[src/rtl/iob_pfsm_loader.sv]
// iob_pfsm_loader
//   IOb-native bus initiator that programs an iob_pfsm LUT from an entry
//   stream. On start it writes SOFTRESET=1, then for every entry (in address
//   order) writes MEM_WORD_SELECT=k followed by the k-th DATA_W chunk of the
//   entry into the MEMORY window, then writes SOFTRESET=0 and pulses done_o.
//
// Ports
//   clk_i, arst_n_i, cke_i        : clock, async active-low reset, clock enable
//   start_i                       : begin a load (sampled in IDLE only)
//   lut_data_i/valid_i/ready_o    : LUT entry stream {next_state, outputs}
//   iob_valid_o/addr_o/wdata_o/
//   iob_wstrb_o/ready_i           : IOb-native write request
//   iob_rvalid_i/rdata_i          : read response, unused by a write-only master
//   busy_o, done_o                : load in progress / one-cycle completion pulse
module iob_pfsm_loader #(
    parameter int DATA_W               = 32,
    parameter int ADDR_W               = 16,
    parameter int STATE_W              = 2,
    parameter int INPUT_W              = 1,
    parameter int OUTPUT_W             = 1,
    parameter int SOFTRESET_ADDR       = 0,
    parameter int MEM_WORD_SELECT_ADDR = 4,
    parameter int MEMORY_ADDR          = 16
) (
    input  logic                        clk_i,
    input  logic                        arst_n_i,
    input  logic                        cke_i,
    input  logic                        start_i,
    input  logic [STATE_W+OUTPUT_W-1:0] lut_data_i,
    input  logic                        lut_valid_i,
    output logic                        lut_ready_o,
    output logic                        iob_valid_o,
    output logic [ADDR_W-1:0]           iob_addr_o,
    output logic [DATA_W-1:0]           iob_wdata_o,
    output logic [DATA_W/8-1:0]         iob_wstrb_o,
    input  logic                        iob_ready_i,
    input  logic                        iob_rvalid_i,
    input  logic [DATA_W-1:0]           iob_rdata_i,
    output logic                        busy_o,
    output logic                        done_o
);

    localparam int LUT_W     = STATE_W + OUTPUT_W;
    localparam int N_CHUNKS  = (LUT_W + DATA_W - 1) / DATA_W;
    localparam int N_ENTRIES = 1 << (STATE_W + INPUT_W);
    localparam int BSHIFT    = $clog2(DATA_W / 8);
    localparam int E_W       = STATE_W + INPUT_W;
    localparam int K_W       = (N_CHUNKS > 1) ? $clog2(N_CHUNKS) : 1;
    localparam int PAD_W     = N_CHUNKS * DATA_W;

    typedef enum logic [2:0] {
        IDLE,
        RST_ASSERT,
        WAIT_ENTRY,
        SEL,
        MEM,
        RST_RELEASE,
        DONE
    } state_t;

    state_t             state, state_n;
    logic [E_W-1:0]     e, e_n;
    logic [K_W-1:0]     k, k_n;
    logic [LUT_W-1:0]   ent, ent_n;

    logic               valid_d, lut_ready_d, busy_d, done_d;
    logic [ADDR_W-1:0]  addr_d;
    logic [DATA_W-1:0]  wdata_d;
    logic [PAD_W-1:0]   pad;

    // Read channel is not used by a write-only initiator.
    logic unused_rd;
    always_comb unused_rd = ^{iob_rvalid_i, iob_rdata_i};

    // Next-state logic. In bus states the registered iob_valid_o is already
    // high, so iob_ready_i alone marks acceptance.
    always_comb begin
        state_n = state;
        e_n     = e;
        k_n     = k;
        ent_n   = ent;
        unique case (state)
            IDLE: begin
                if (start_i) begin
                    state_n = RST_ASSERT;
                    e_n     = '0;
                    k_n     = '0;
                end
            end
            RST_ASSERT: begin
                if (iob_ready_i) state_n = WAIT_ENTRY;
            end
            WAIT_ENTRY: begin
                if (lut_valid_i) begin
                    ent_n   = lut_data_i;
                    k_n     = '0;
                    state_n = SEL;
                end
            end
            SEL: begin
                if (iob_ready_i) state_n = MEM;
            end
            MEM: begin
                if (iob_ready_i) begin
                    if (k != K_W'(N_CHUNKS - 1)) begin
                        k_n     = k + K_W'(1);
                        state_n = SEL;
                    end else if (e != E_W'(N_ENTRIES - 1)) begin
                        e_n     = e + E_W'(1);
                        state_n = WAIT_ENTRY;
                    end else begin
                        state_n = RST_RELEASE;
                    end
                end
            end
            RST_RELEASE: begin
                if (iob_ready_i) state_n = DONE;
            end
            DONE:    state_n = IDLE;
            default: state_n = IDLE;
        endcase
    end

    // Outputs are decoded from the next-state values and then registered,
    // which gives the same cycle timing as a Moore decode of the current
    // state while keeping every output glitch-free.
    always_comb begin
        valid_d     = 1'b0;
        lut_ready_d = 1'b0;
        busy_d      = 1'b0;
        done_d      = 1'b0;
        addr_d      = '0;
        wdata_d     = '0;
        pad         = PAD_W'(ent_n);
        unique case (state_n)
            RST_ASSERT: begin
                valid_d = 1'b1;
                busy_d  = 1'b1;
                addr_d  = ADDR_W'(SOFTRESET_ADDR);
                wdata_d = DATA_W'(1);
            end
            WAIT_ENTRY: begin
                lut_ready_d = 1'b1;
                busy_d      = 1'b1;
            end
            SEL: begin
                valid_d = 1'b1;
                busy_d  = 1'b1;
                addr_d  = ADDR_W'(MEM_WORD_SELECT_ADDR);
                wdata_d = DATA_W'(k_n);
            end
            MEM: begin
                valid_d = 1'b1;
                busy_d  = 1'b1;
                addr_d  = ADDR_W'(MEMORY_ADDR + (32'(e_n) << BSHIFT));
                wdata_d = pad[k_n*DATA_W +: DATA_W];
            end
            RST_RELEASE: begin
                valid_d = 1'b1;
                busy_d  = 1'b1;
                addr_d  = ADDR_W'(SOFTRESET_ADDR);
                wdata_d = '0;
            end
            DONE:    done_d = 1'b1;
            default: ;
        endcase
    end

    always_ff @(posedge clk_i or negedge arst_n_i) begin
        if (!arst_n_i) begin
            state       <= IDLE;
            e           <= '0;
            k           <= '0;
            ent         <= '0;
            lut_ready_o <= 1'b0;
            iob_valid_o <= 1'b0;
            iob_addr_o  <= '0;
            iob_wdata_o <= '0;
            iob_wstrb_o <= '0;
            busy_o      <= 1'b0;
            done_o      <= 1'b0;
        end else if (cke_i) begin
            state       <= state_n;
            e           <= e_n;
            k           <= k_n;
            ent         <= ent_n;
            lut_ready_o <= lut_ready_d;
            iob_valid_o <= valid_d;
            iob_addr_o  <= addr_d;
            iob_wdata_o <= wdata_d;
            iob_wstrb_o <= valid_d ? '1 : '0;
            busy_o      <= busy_d;
            done_o      <= done_d;
        end
    end

endmodule
[config.mk]
export PLATFORM = ihp-sg13g2
export DESIGN_NAME = iob_pfsm_loader
export DESIGN_NICKNAME = d
export VERILOG_FILES = /design/src/rtl/iob_pfsm_loader.sv
export SDC_FILE = /design/constraint.sdc
export NUM_CORES = 1
export LEC_CHECK = 0
export ABC_AREA = 1
export BUFFER_PORTS_ARGS = -buffer_cell sg13g2_buf_2
export CAP_MARGIN = 15
export CORE_MARGIN = 24
export CORE_UTILIZATION = 48
export CTS_CLUSTER_DIAMETER = 50
export DETAILED_ROUTE_END_ITERATION = 10
export HOLD_SLACK_MARGIN = 0.06
export PLACE_DENSITY_LB_ADDON = 0.08
export SYNTH_ARGS = -nofsm -noshare
export SYNTH_HDL_FRONTEND = slang
export SYNTH_SLANG_ARGS = --single-unit
[constraint.sdc]
create_clock -name clk_i -period 3.3 [get_ports clk_i]
set_clock_uncertainty 0.1 [all_clocks]
set_input_delay 0.66 -clock clk_i [delete_from_list [all_inputs] [get_ports clk_i]]
set_output_delay 0.66 -clock clk_i [all_outputs]
set_load 0.01 [all_outputs]
After elaboration in Yosys (flattened, before gate mapping) --
Cells that the tools add are included.
Word-level totals: bits in registers 66, output and inout port bits 56, memories 0, bits in latches 0, memory bits (read-only) 0, bits of input ports 42, bits in writable memories 0, logic and storage cells 58
Cells by class: magnitude comparators 0, add/subtract/negate cells 3, eq/ne operators 12, bitwise gates (word level) 0, reductions and logical operators 3, shift-type cells 1, multiplexer cells 28, multipliers 0, div/mod/pow operators 0
Operators with widths (count):
- 32-bit case mux with 3 select lines | 1
- 3-bit 2-to-1 mux | 14
- 32-bit by 7-bit indexed part select with 32-bit output | 1
- 3-bit case mux with 6 select lines | 1
- 3-bit == test, second input constant | 5
- 3-bit by 2-bit == test with 1-bit output, second input constant | 4
- 6-bit case mux with 2 select lines | 1
- 1-bit 2-to-1 mux | 8
- 5-bit by 5-bit adder with 6-bit output, first input constant | 1
- 3-bit by 1-bit == test with 1-bit output, second input constant | 2
- 3-bit case mux with 2 select lines | 1
- 5-bit OR reduction | 1
- 4-bit 2-to-1 mux | 1
- 4-bit OR reduction | 1
- 3-bit by 1-bit adder with 3-bit output, second input constant | 1
- 3-bit zero test | 1
- 3-bit != test, second input constant | 1
- 1-bit case mux with 3 select lines | 1
- 1-bit adder, second input constant | 1

Depth between registers and ports, before layout --
Gate-level depths: netlist (run 1).
depth in word-level cells 9, mapped depth 10, depth with buffers taken out 10

Worst setup path before layout (run 1) --
Ideal clock, no wire load.
path kind in2reg, start point input port lut_valid_i, end point register iob_addr_o[4], buffers on the path 0, library setup time 128 ps, stages 7, required time 3072 ps, arrival 1315 ps, slack 1757 ps, cells stage by stage nor2b_1 nand2_2 nor2b_2 nand3_1 nor2_2 nand3_1 o21ai_1
Between the ends: cells in the longest elaborated chain, start to end 4, elaborated cells between the ends (all ways) 5, classes of those cells eq/ne (2); mux (3)
Ends and longest elaborated chain:
- start: declaration | line 30 | input logic lut_valid_i,
- 3-bit 2-to-1 mux (*) | line 94 | if (lut_valid_i) begin
- 3-bit case mux with 6 select lines (*) | line 82 | unique case (state)
- 3-bit == test or 3-bit by 2-bit == test with 1-bit output (tied branches) | line 135 | unique case (state_n)
- 6-bit case mux with 2 select lines (*) | line 135
- end signal: assignment | line 189 | iob_addr_o <= addr_d;
- end: declaration | line 33 | output logic [ADDR_W-1:0] iob_addr_o,
Every way passes the cells marked *; elsewhere a longest branch is shown, timed or not. A chain may end at the register's enable or synchronous reset.

Final worst setup path (run 1) --
start point input port iob_ready_i, end point register iob_addr_o[4]
Between the ends: cells in the longest elaborated chain, start to end 4, elaborated cells between the ends (all ways) 11, classes of those cells add/sub (1); eq/ne (2); mux (8)
Ends and longest elaborated chain:
- start: declaration | line 36 | input logic iob_ready_i,
- 3-bit 2-to-1 mux (on tied branches)
- 3-bit case mux with 2 select lines or 3-bit case mux with 6 select lines (tied branches) | line 82
- 5-bit by 5-bit adder with 6-bit output, or another cell as far along | line 155 | addr_d = ADDR_W'(MEMORY_ADDR + (32'(e_n) << BSHIFT));
- 6-bit case mux with 2 select lines (*) | line 135
Marked as above.

==> run_results.csv, run 1 <==
group,metric,value,unit
setup_path,cp_top_family,"simple AND/OR/NAND/NOR gates",
drt,dr.first_iter.drc_count,57,
cts,cts-root-buf,"buf_4",
cts,clk_path_buf_depth,2,
drt,drt-total-wl,5090,um
power_and_ir_drop,ir_drop,1.85,mV
drt,wire_per_inst,22.8,um
floorplanning,chipWidth,119,um
setup_path,cp.required,3.26,ns
setup_path,crit_path_end_kind,"register",
layout,fin_area,2710,um^2
timing,hold_viol_final,0,
timing,drv_slew,0,
cts,cts.sinks,21,
timing,final.setup.worst_slack,1.72,ns
setup_path,critPathLaunchType,"input port",
synthesis,ys_ff_latch,21,
synthesis,synth_area_per_cell,12.5,um^2
timing,setup_violations,0,
timing,fin_crit_sh,48.0,%
setup_path,path_cells,"buf_2, inv_4, nor2_2, nand2_1, nand3_1, nand3_1, nor2_2, nand3_1, o21ai_1",
layout,nNetsFinal,264,
place,place_ws,1.52,ns
job,drv_cap,0,
floorplanning,die_y,119,um
place,dp_hpwl,4330,um
timing,drv_fanout,0,
setup_path,critPathMaxFanout,8,
cts,insertion_delay,0.19,ns
setup_path,crit_top_cell,"nand3_1",
grt,grt_pass1_wl,7740,um
place,port_buffers,23,
synthesis,synth.most_common_cell,"buf_1",
cts,ctsHoldBuffers,0,
layout,antenna-diode-count,0,
power_and_ir_drop,p_leak,144,nW
drt,vias_per_cell,5.11,
cts,clk_pin_slew,0.04,ns
grt,grt_max_degree,9,
synthesis,synth_area,2420,um^2
setup_path,critPathMaxStageDelay,0.21,ns
setup_path,r2r_slack,1.97,ns
cts,numCtsBuffers,5,
drt,drt_first_pass_iters,4,
timing,worstMarginPinSlew,0.228,ns
setup_path,cp_num_buf_inv,2,
min_path,hold_path.class,"register to register",
grt,first_global_vias,1191,
synthesis,yosys-top-cells-area,"dfrbpq_1, buf_1, o21ai_1",
cts,htree_levels,2,
synthesis,synthTopCellsByCount,"buf_1, nand2_1, dfrbpq_1, o21ai_1, inv_1",
floorplanning,die-area,14200,um^2
floorplanning,initial_core_util,50.2,%
cts,cts_tree,"done",
outcome,status,"finished, final reports clean",
timing,rsz0062_at_grt,"no",
drt,postRouteAntennaNets,0,
layout,layout-drive-gt1-share,19.3,%
setup_path,arrival,1.55,ns
timing,fmax,632,MHz
setup_path,cp_slowest_cell,"nand3_1",
setup_path,worst-setup-path-type,"input port to register",
synthesis,yosysTopAreaCellShare,42.4,%
floorplanning,taps,0,
floorplanning,rows,18,
synthesis,seq_area_frac_synth,42.4,%
synthesis,syn_inst,194,
layout,area_growth,11.7,%
power_and_ir_drop,p_per_area,329,nW/um^2
synthesis,yosys.area.top_type,"dfrbpq_1",
drt,routed-via-count,1140,
cts,post_cts_resized,0,
place,gp_congestion,0.563,
grt,overflow,0,
drt,drcViolationCount,0,
floorplanning,core,4830,um^2
grt,grt_use_total,5.05,%
floorplanning,top_level_ports,98,
synthesis,yosysWarnings,1,
synthesis,synth_ff_type,"dfrbpq_1",
timing,slew_headroom,90.9,%
timing,fin_setup_tns,0,ns
place,place_area,2620,um^2
cts,cts_setup_buffers,0,
timing,min_period,1.58,ns
synthesis,ys_types,19,
grt,grt_antenna_before_repair,0,
==> worst paths after layout <==
path                                     from             end  cells past startpoint
worst min-delay path            iob_addr_o[4]   iob_addr_o[4]                      2
worst max-delay path              iob_ready_i   iob_addr_o[4]                      9
worst max register to register       state[2]   iob_addr_o[4]                      7
min in group asynchronous            arst_n_i   iob_addr_o[2]                      1
worst min register to register  iob_addr_o[4]   iob_addr_o[4]                      2
max in group asynchronous            arst_n_i  iob_wdata_o[1]                      2
==> cells by family (layout without fill, tap and decap cells) <==
| logic type | count (synthesis) | count (layout) | synth area share (%) |
|---|---|---|---|
| DFF | 21 | 21 | 42.4 |
| AOI/OAI and AO/OA | 37 | 37 | 14.5 |
| buffers and inverters | 68 | 57 | 19.6 |
| other | 1 | 41 | 0.299 |
| and+or+nand+nor | 67 | 67 | 23.1 |
==> state kept, by name (all words and copies together) (netlist names) <==
name and cells:
busy_o 1, iob_wdata_o 3, e 3, iob_wstrb_o 1
done_o 1, state 3, ent 3, lut_ready_o 1
iob_addr_o 4, k 1
==> cell usage in the layout (no fill, tap or decap) <==
cell | synthesis | layout
nor2b_1 | 4 | 4
inv_4 | 2 | 2
nand2_1 | 24 | 24
tielo | 1 | 41
a21oi_1 | 10 | 10
nor2_2 | 4 | 4
a21o_1 | 3 | 3
nand2_2 | 4 | 4
buf_4 | 0 | 5
buf_2 | 0 | 23
nand2b_1 | 4 | 4
o21ai_1 | 21 | 21
a22oi_1 | 3 | 3
nand3_1 | 10 | 10
nor3_1 | 4 | 4
inv_2 | 4 | 4
inv_1 | 14 | 17
nor2b_2 | 1 | 1
dfrbpq_1 | 21 | 21
buf_1 | 48 | 6
nor2_1 | 12 | 12
==> routing by layer <==
metal / up-vias / global-route usage (%) / routed length (um)
Metal5: - / 0 / 0
Metal3: 15 / 9.28 / 2640
Metal1: 607 / - / -
Metal4: 0 / 0 / 47
Metal2: 518 / 11.1 / 2410
==> cell type report <==
cell class,count,area [um^2]
Multi-Input combinational cell,104,913
Clock inverter,3,16.3
Tie cell,41,298
Clock buffer,5,72.6
Inverter,20,127
Sequential cell,21,1030
Timing Repair Buffer,29,252
Fill cell,279,2130
==> worst min-delay path: cells and delay by family (launching register included) <==
kind            cells  cell delay, ns
buf+inv             1            0.03
compound gates      1            0.05
flops               1            0.18
==> report_power, final <==
| part | internal, W | switching [W] |
|---|---|---|
| Sequential | 0.000451 | 0.0000439 |
| Combinational | 0.000107 | 0.000172 |
| Clock | 0.0000585 | 0.0000582 |
| Total | 0.000617 | 0.000274 |
==> per-stage QoR <==
step | hold WS, ns | power, W | utilization (%) | instances
floorplan | 0.179 | 0.000698 | - | 234
global placement | 0.181 | 0.000773 | 54.2 | 215
detailed placement | 0.185 | 0.000779 | 54.2 | 215
CTS | 0.197 | 0.000896 | 56.0 | 223
global route | 0.214 | 0.000957 | 56.0 | 223
finish | 0.193 | 0.000891 | 56.0 | 223
No activity file was read; power rests on OpenSTA's default activity.
==> run 2, diff against run 1 <==
--- a/config.mk
+++ b/config.mk
@@ -8,8 +8,9 @@
 export ABC_AREA = 1
 export BUFFER_PORTS_ARGS = -buffer_cell sg13g2_buf_2
 export CAP_MARGIN = 15
+export CORE_ASPECT_RATIO = 0.7
 export CORE_MARGIN = 24
-export CORE_UTILIZATION = 48
+export CORE_UTILIZATION = 40
 export CTS_CLUSTER_DIAMETER = 50
 export DETAILED_ROUTE_END_ITERATION = 10
 export HOLD_SLACK_MARGIN = 0.06
==> constraint.sdc (replaced) <==
create_clock -name clk_i -period 1.45 [get_ports clk_i]
set_clock_uncertainty 0.1 [all_clocks]
set_input_delay 0.29 -clock clk_i [delete_from_list [all_inputs] [get_ports clk_i]]
set_output_delay 0.29 -clock clk_i [all_outputs]
set_load 0.01 [all_outputs]
==> run_results.csv, run 2 (same netlist as run 1, synthesis figures left out) <==
group,metric,value,unit
setup_path,critPathLaunchType,"register",
drt,wire_per_inst,24.0,um
drt,drt-total-wl,5480,um
power_and_ir_drop,sw_frac_of_total,31.2,%
min_path,hold_path.class,"register to register",
cts,ctsHoldBuffers,0,
power_and_ir_drop,clock_power_share,12.6,%
timing,fin_hold_ws,0.193,ns
setup_path,crit_path_end_kind,"register",
power_and_ir_drop,p_per_area,754,nW/um^2
floorplanning,top_level_ports,98,
power_and_ir_drop,internal-power,0.00142,W
power_and_ir_drop,ir_drop,6.53,mV
cts,clk_path_buf_depth,2,
drt,postRouteAntennaNets,0,
power_and_ir_drop,p_leak,186,nW
drt,routed-via-count,1132,
drt,wl_metal4,47,um
cts,cts_setup_buffers,0,
layout,area_growth,13.2,%
timing,drv_fanout,0,
timing,slew_headroom,91.0,%
timing,worstMarginPinSlew,0.227,ns
cts,clk_pin_slew,0.04,ns
cts,cts_tree,"done",
setup_path,reg2reg_from,"state[1]",
place,place_ws,0.143,ns
floorplanning,die-area,16000,um^2
layout,largest_reg_flops,4,
setup_path,worst-setup-path-type,"register to register",
cts,htree_levels,2,
drt,vias_per_cell,4.96,
setup_path,cp_slowest_cell,"dfrbpq_1",
layout,final_common_cell,"tielo",
setup_path,crit_start,"state[1]",
floorplanning,core,5600,um^2
timing,final.setup.worst_slack,0.190,ns
timing,fin_crit_sh,86.9,%
setup_path,critPathMaxFanout,6,
grt,grt_max_degree,9,
cts,cts-root-buf,"buf_4",
cts,cts.sinks,21,
drt,dr_wl_metal3,2830,um
layout,n_fill_cell,353,
place,port_buffers,23,
outcome,status,"finished, final reports clean",
drt,wl_metal2,2600,um
place,gp_congestion,0.566,
timing,setup_violations,0,
power_and_ir_drop,p_seq_share,54.6,%
layout,mostFrequentLayoutCells,"tielo, nand2_1, buf_2",
timing,fmax,794,MHz
drt,dr.first_iter.drc_count,71,
timing,hold_viol_final,0,
layout,nNetsFinal,269,
job,drv_cap,0,
grt,grt_antenna_before_repair,0,
grt,first_global_vias,1227,
timing,drv_slew,0,
drt,drcViolationCount,0,
setup_path,cp_num_buf_inv,2,
grt,overflow,0,
setup_path,path_cells,"nor2_2, nand2_1, inv_2, nand3_1, nand3_1, buf_1, nand3_1, nand2_1, nor2_1, nor2b_1",
cts,post_cts_resized,0,
setup_path,critPathMaxStageDelay,0.24,ns
floorplanning,taps,0,
layout,antenna-diode-count,0,
drt,drt_first_pass_iters,5,
cts,insertion_delay,0.19,ns
floorplanning,initial_core_util,43.3,%
layout,fin_util,49.0,%
floorplanning,chipWidth,141,um
layout,layout-drive-gt1-share,19.3,%
setup_path,cp_top_family,"simple AND/OR/NAND/NOR gates",
min_path,hold_start,"busy_o",
setup_path,cp.required,1.42,ns
floorplanning,rows,16,
power_and_ir_drop,p_total,0.00207,W
setup_path,arrival,1.23,ns
power_and_ir_drop,netSwitchingPower,0.000645,W
grt,grt_pass1_wl,8350,um
grt,grt_use_total,4.86,%
place,dp_hpwl,4750,um
cts,numCtsBuffers,5,
setup_path,crit_top_cell,"nand3_1",
timing,rsz0062_at_grt,"no",
timing,min_period,1.26,ns
layout,max_flop_register,"iob_addr_o",
power_and_ir_drop,comb_power_share,32.8,%
timing,fin_setup_tns,0,ns
floorplanning,die_y,113,um
[run 2: changes by cell type in the layout (fill, tap and decap cells not counted)]
cell | before | now
buf_1 | 6 | 10
buf_2 | 23 | 24
[run 2: routing by layer]
metal | share of wire [%] | vias up | GRT usage (%)
Metal3 | 52 | 12 | 9.01
Metal4 | 0.86 | 0 | 0
Metal1 | - | 616 | -
Metal2 | 48 | 504 | 10.6
Metal5 | 0 | - | 0
[run 2: worst paths after layout]
kind                                       end  slack, ns  cells past startpoint
worst max-delay path            iob_wdata_o[0]       0.19                     10
worst min-delay path                    busy_o       0.19                      2
worst max register to register  iob_wdata_o[0]       0.19                     10
worst min register to register          busy_o       0.19                      2
max in group asynchronous        iob_addr_o[3]       0.70                      2
min in group asynchronous               ent[2]       0.25                      1
[run 2: power groups by stage]
stage	Sequential [W]	Clock, W	Combinational, W
after global placement	0.00114	0	0.000671
after detailed placement	0.00114	0	0.000674
after global routing	0.00115	0.000299	0.000777
after CTS	0.00113	0.000269	0.000676
after floorplan	0.00113	0	0.000456
final	0.00113	0.000260	0.000679
[run 2: through the flow]
step,area (um^2),std cells
finish,2750,228
detailed placement,2660,220
floorplan,2710,234
CTS,2750,228
global placement,2660,220
global route,2750,228
[run 2: final cells by class]
class | instances | area, um^2 | share of cell area (%)
tie | 41 | 298 | 10.8
clock inverter | 3 | 16.3 | 0.595
timing repair buffer | 34 | 290 | 10.6
inverter | 20 | 127 | 4.63
clock buffer | 5 | 72.6 | 2.64
multi-input combinational | 104 | 913 | 33.2
sequential | 21 | 1030 | 37.5
[run 2: tightest hold or removal path, cell delays in order, from the launching register on]
cell and delay, ns:
dfrbpq_1 0.18, inv_1 0.03, a21oi_1 0.05
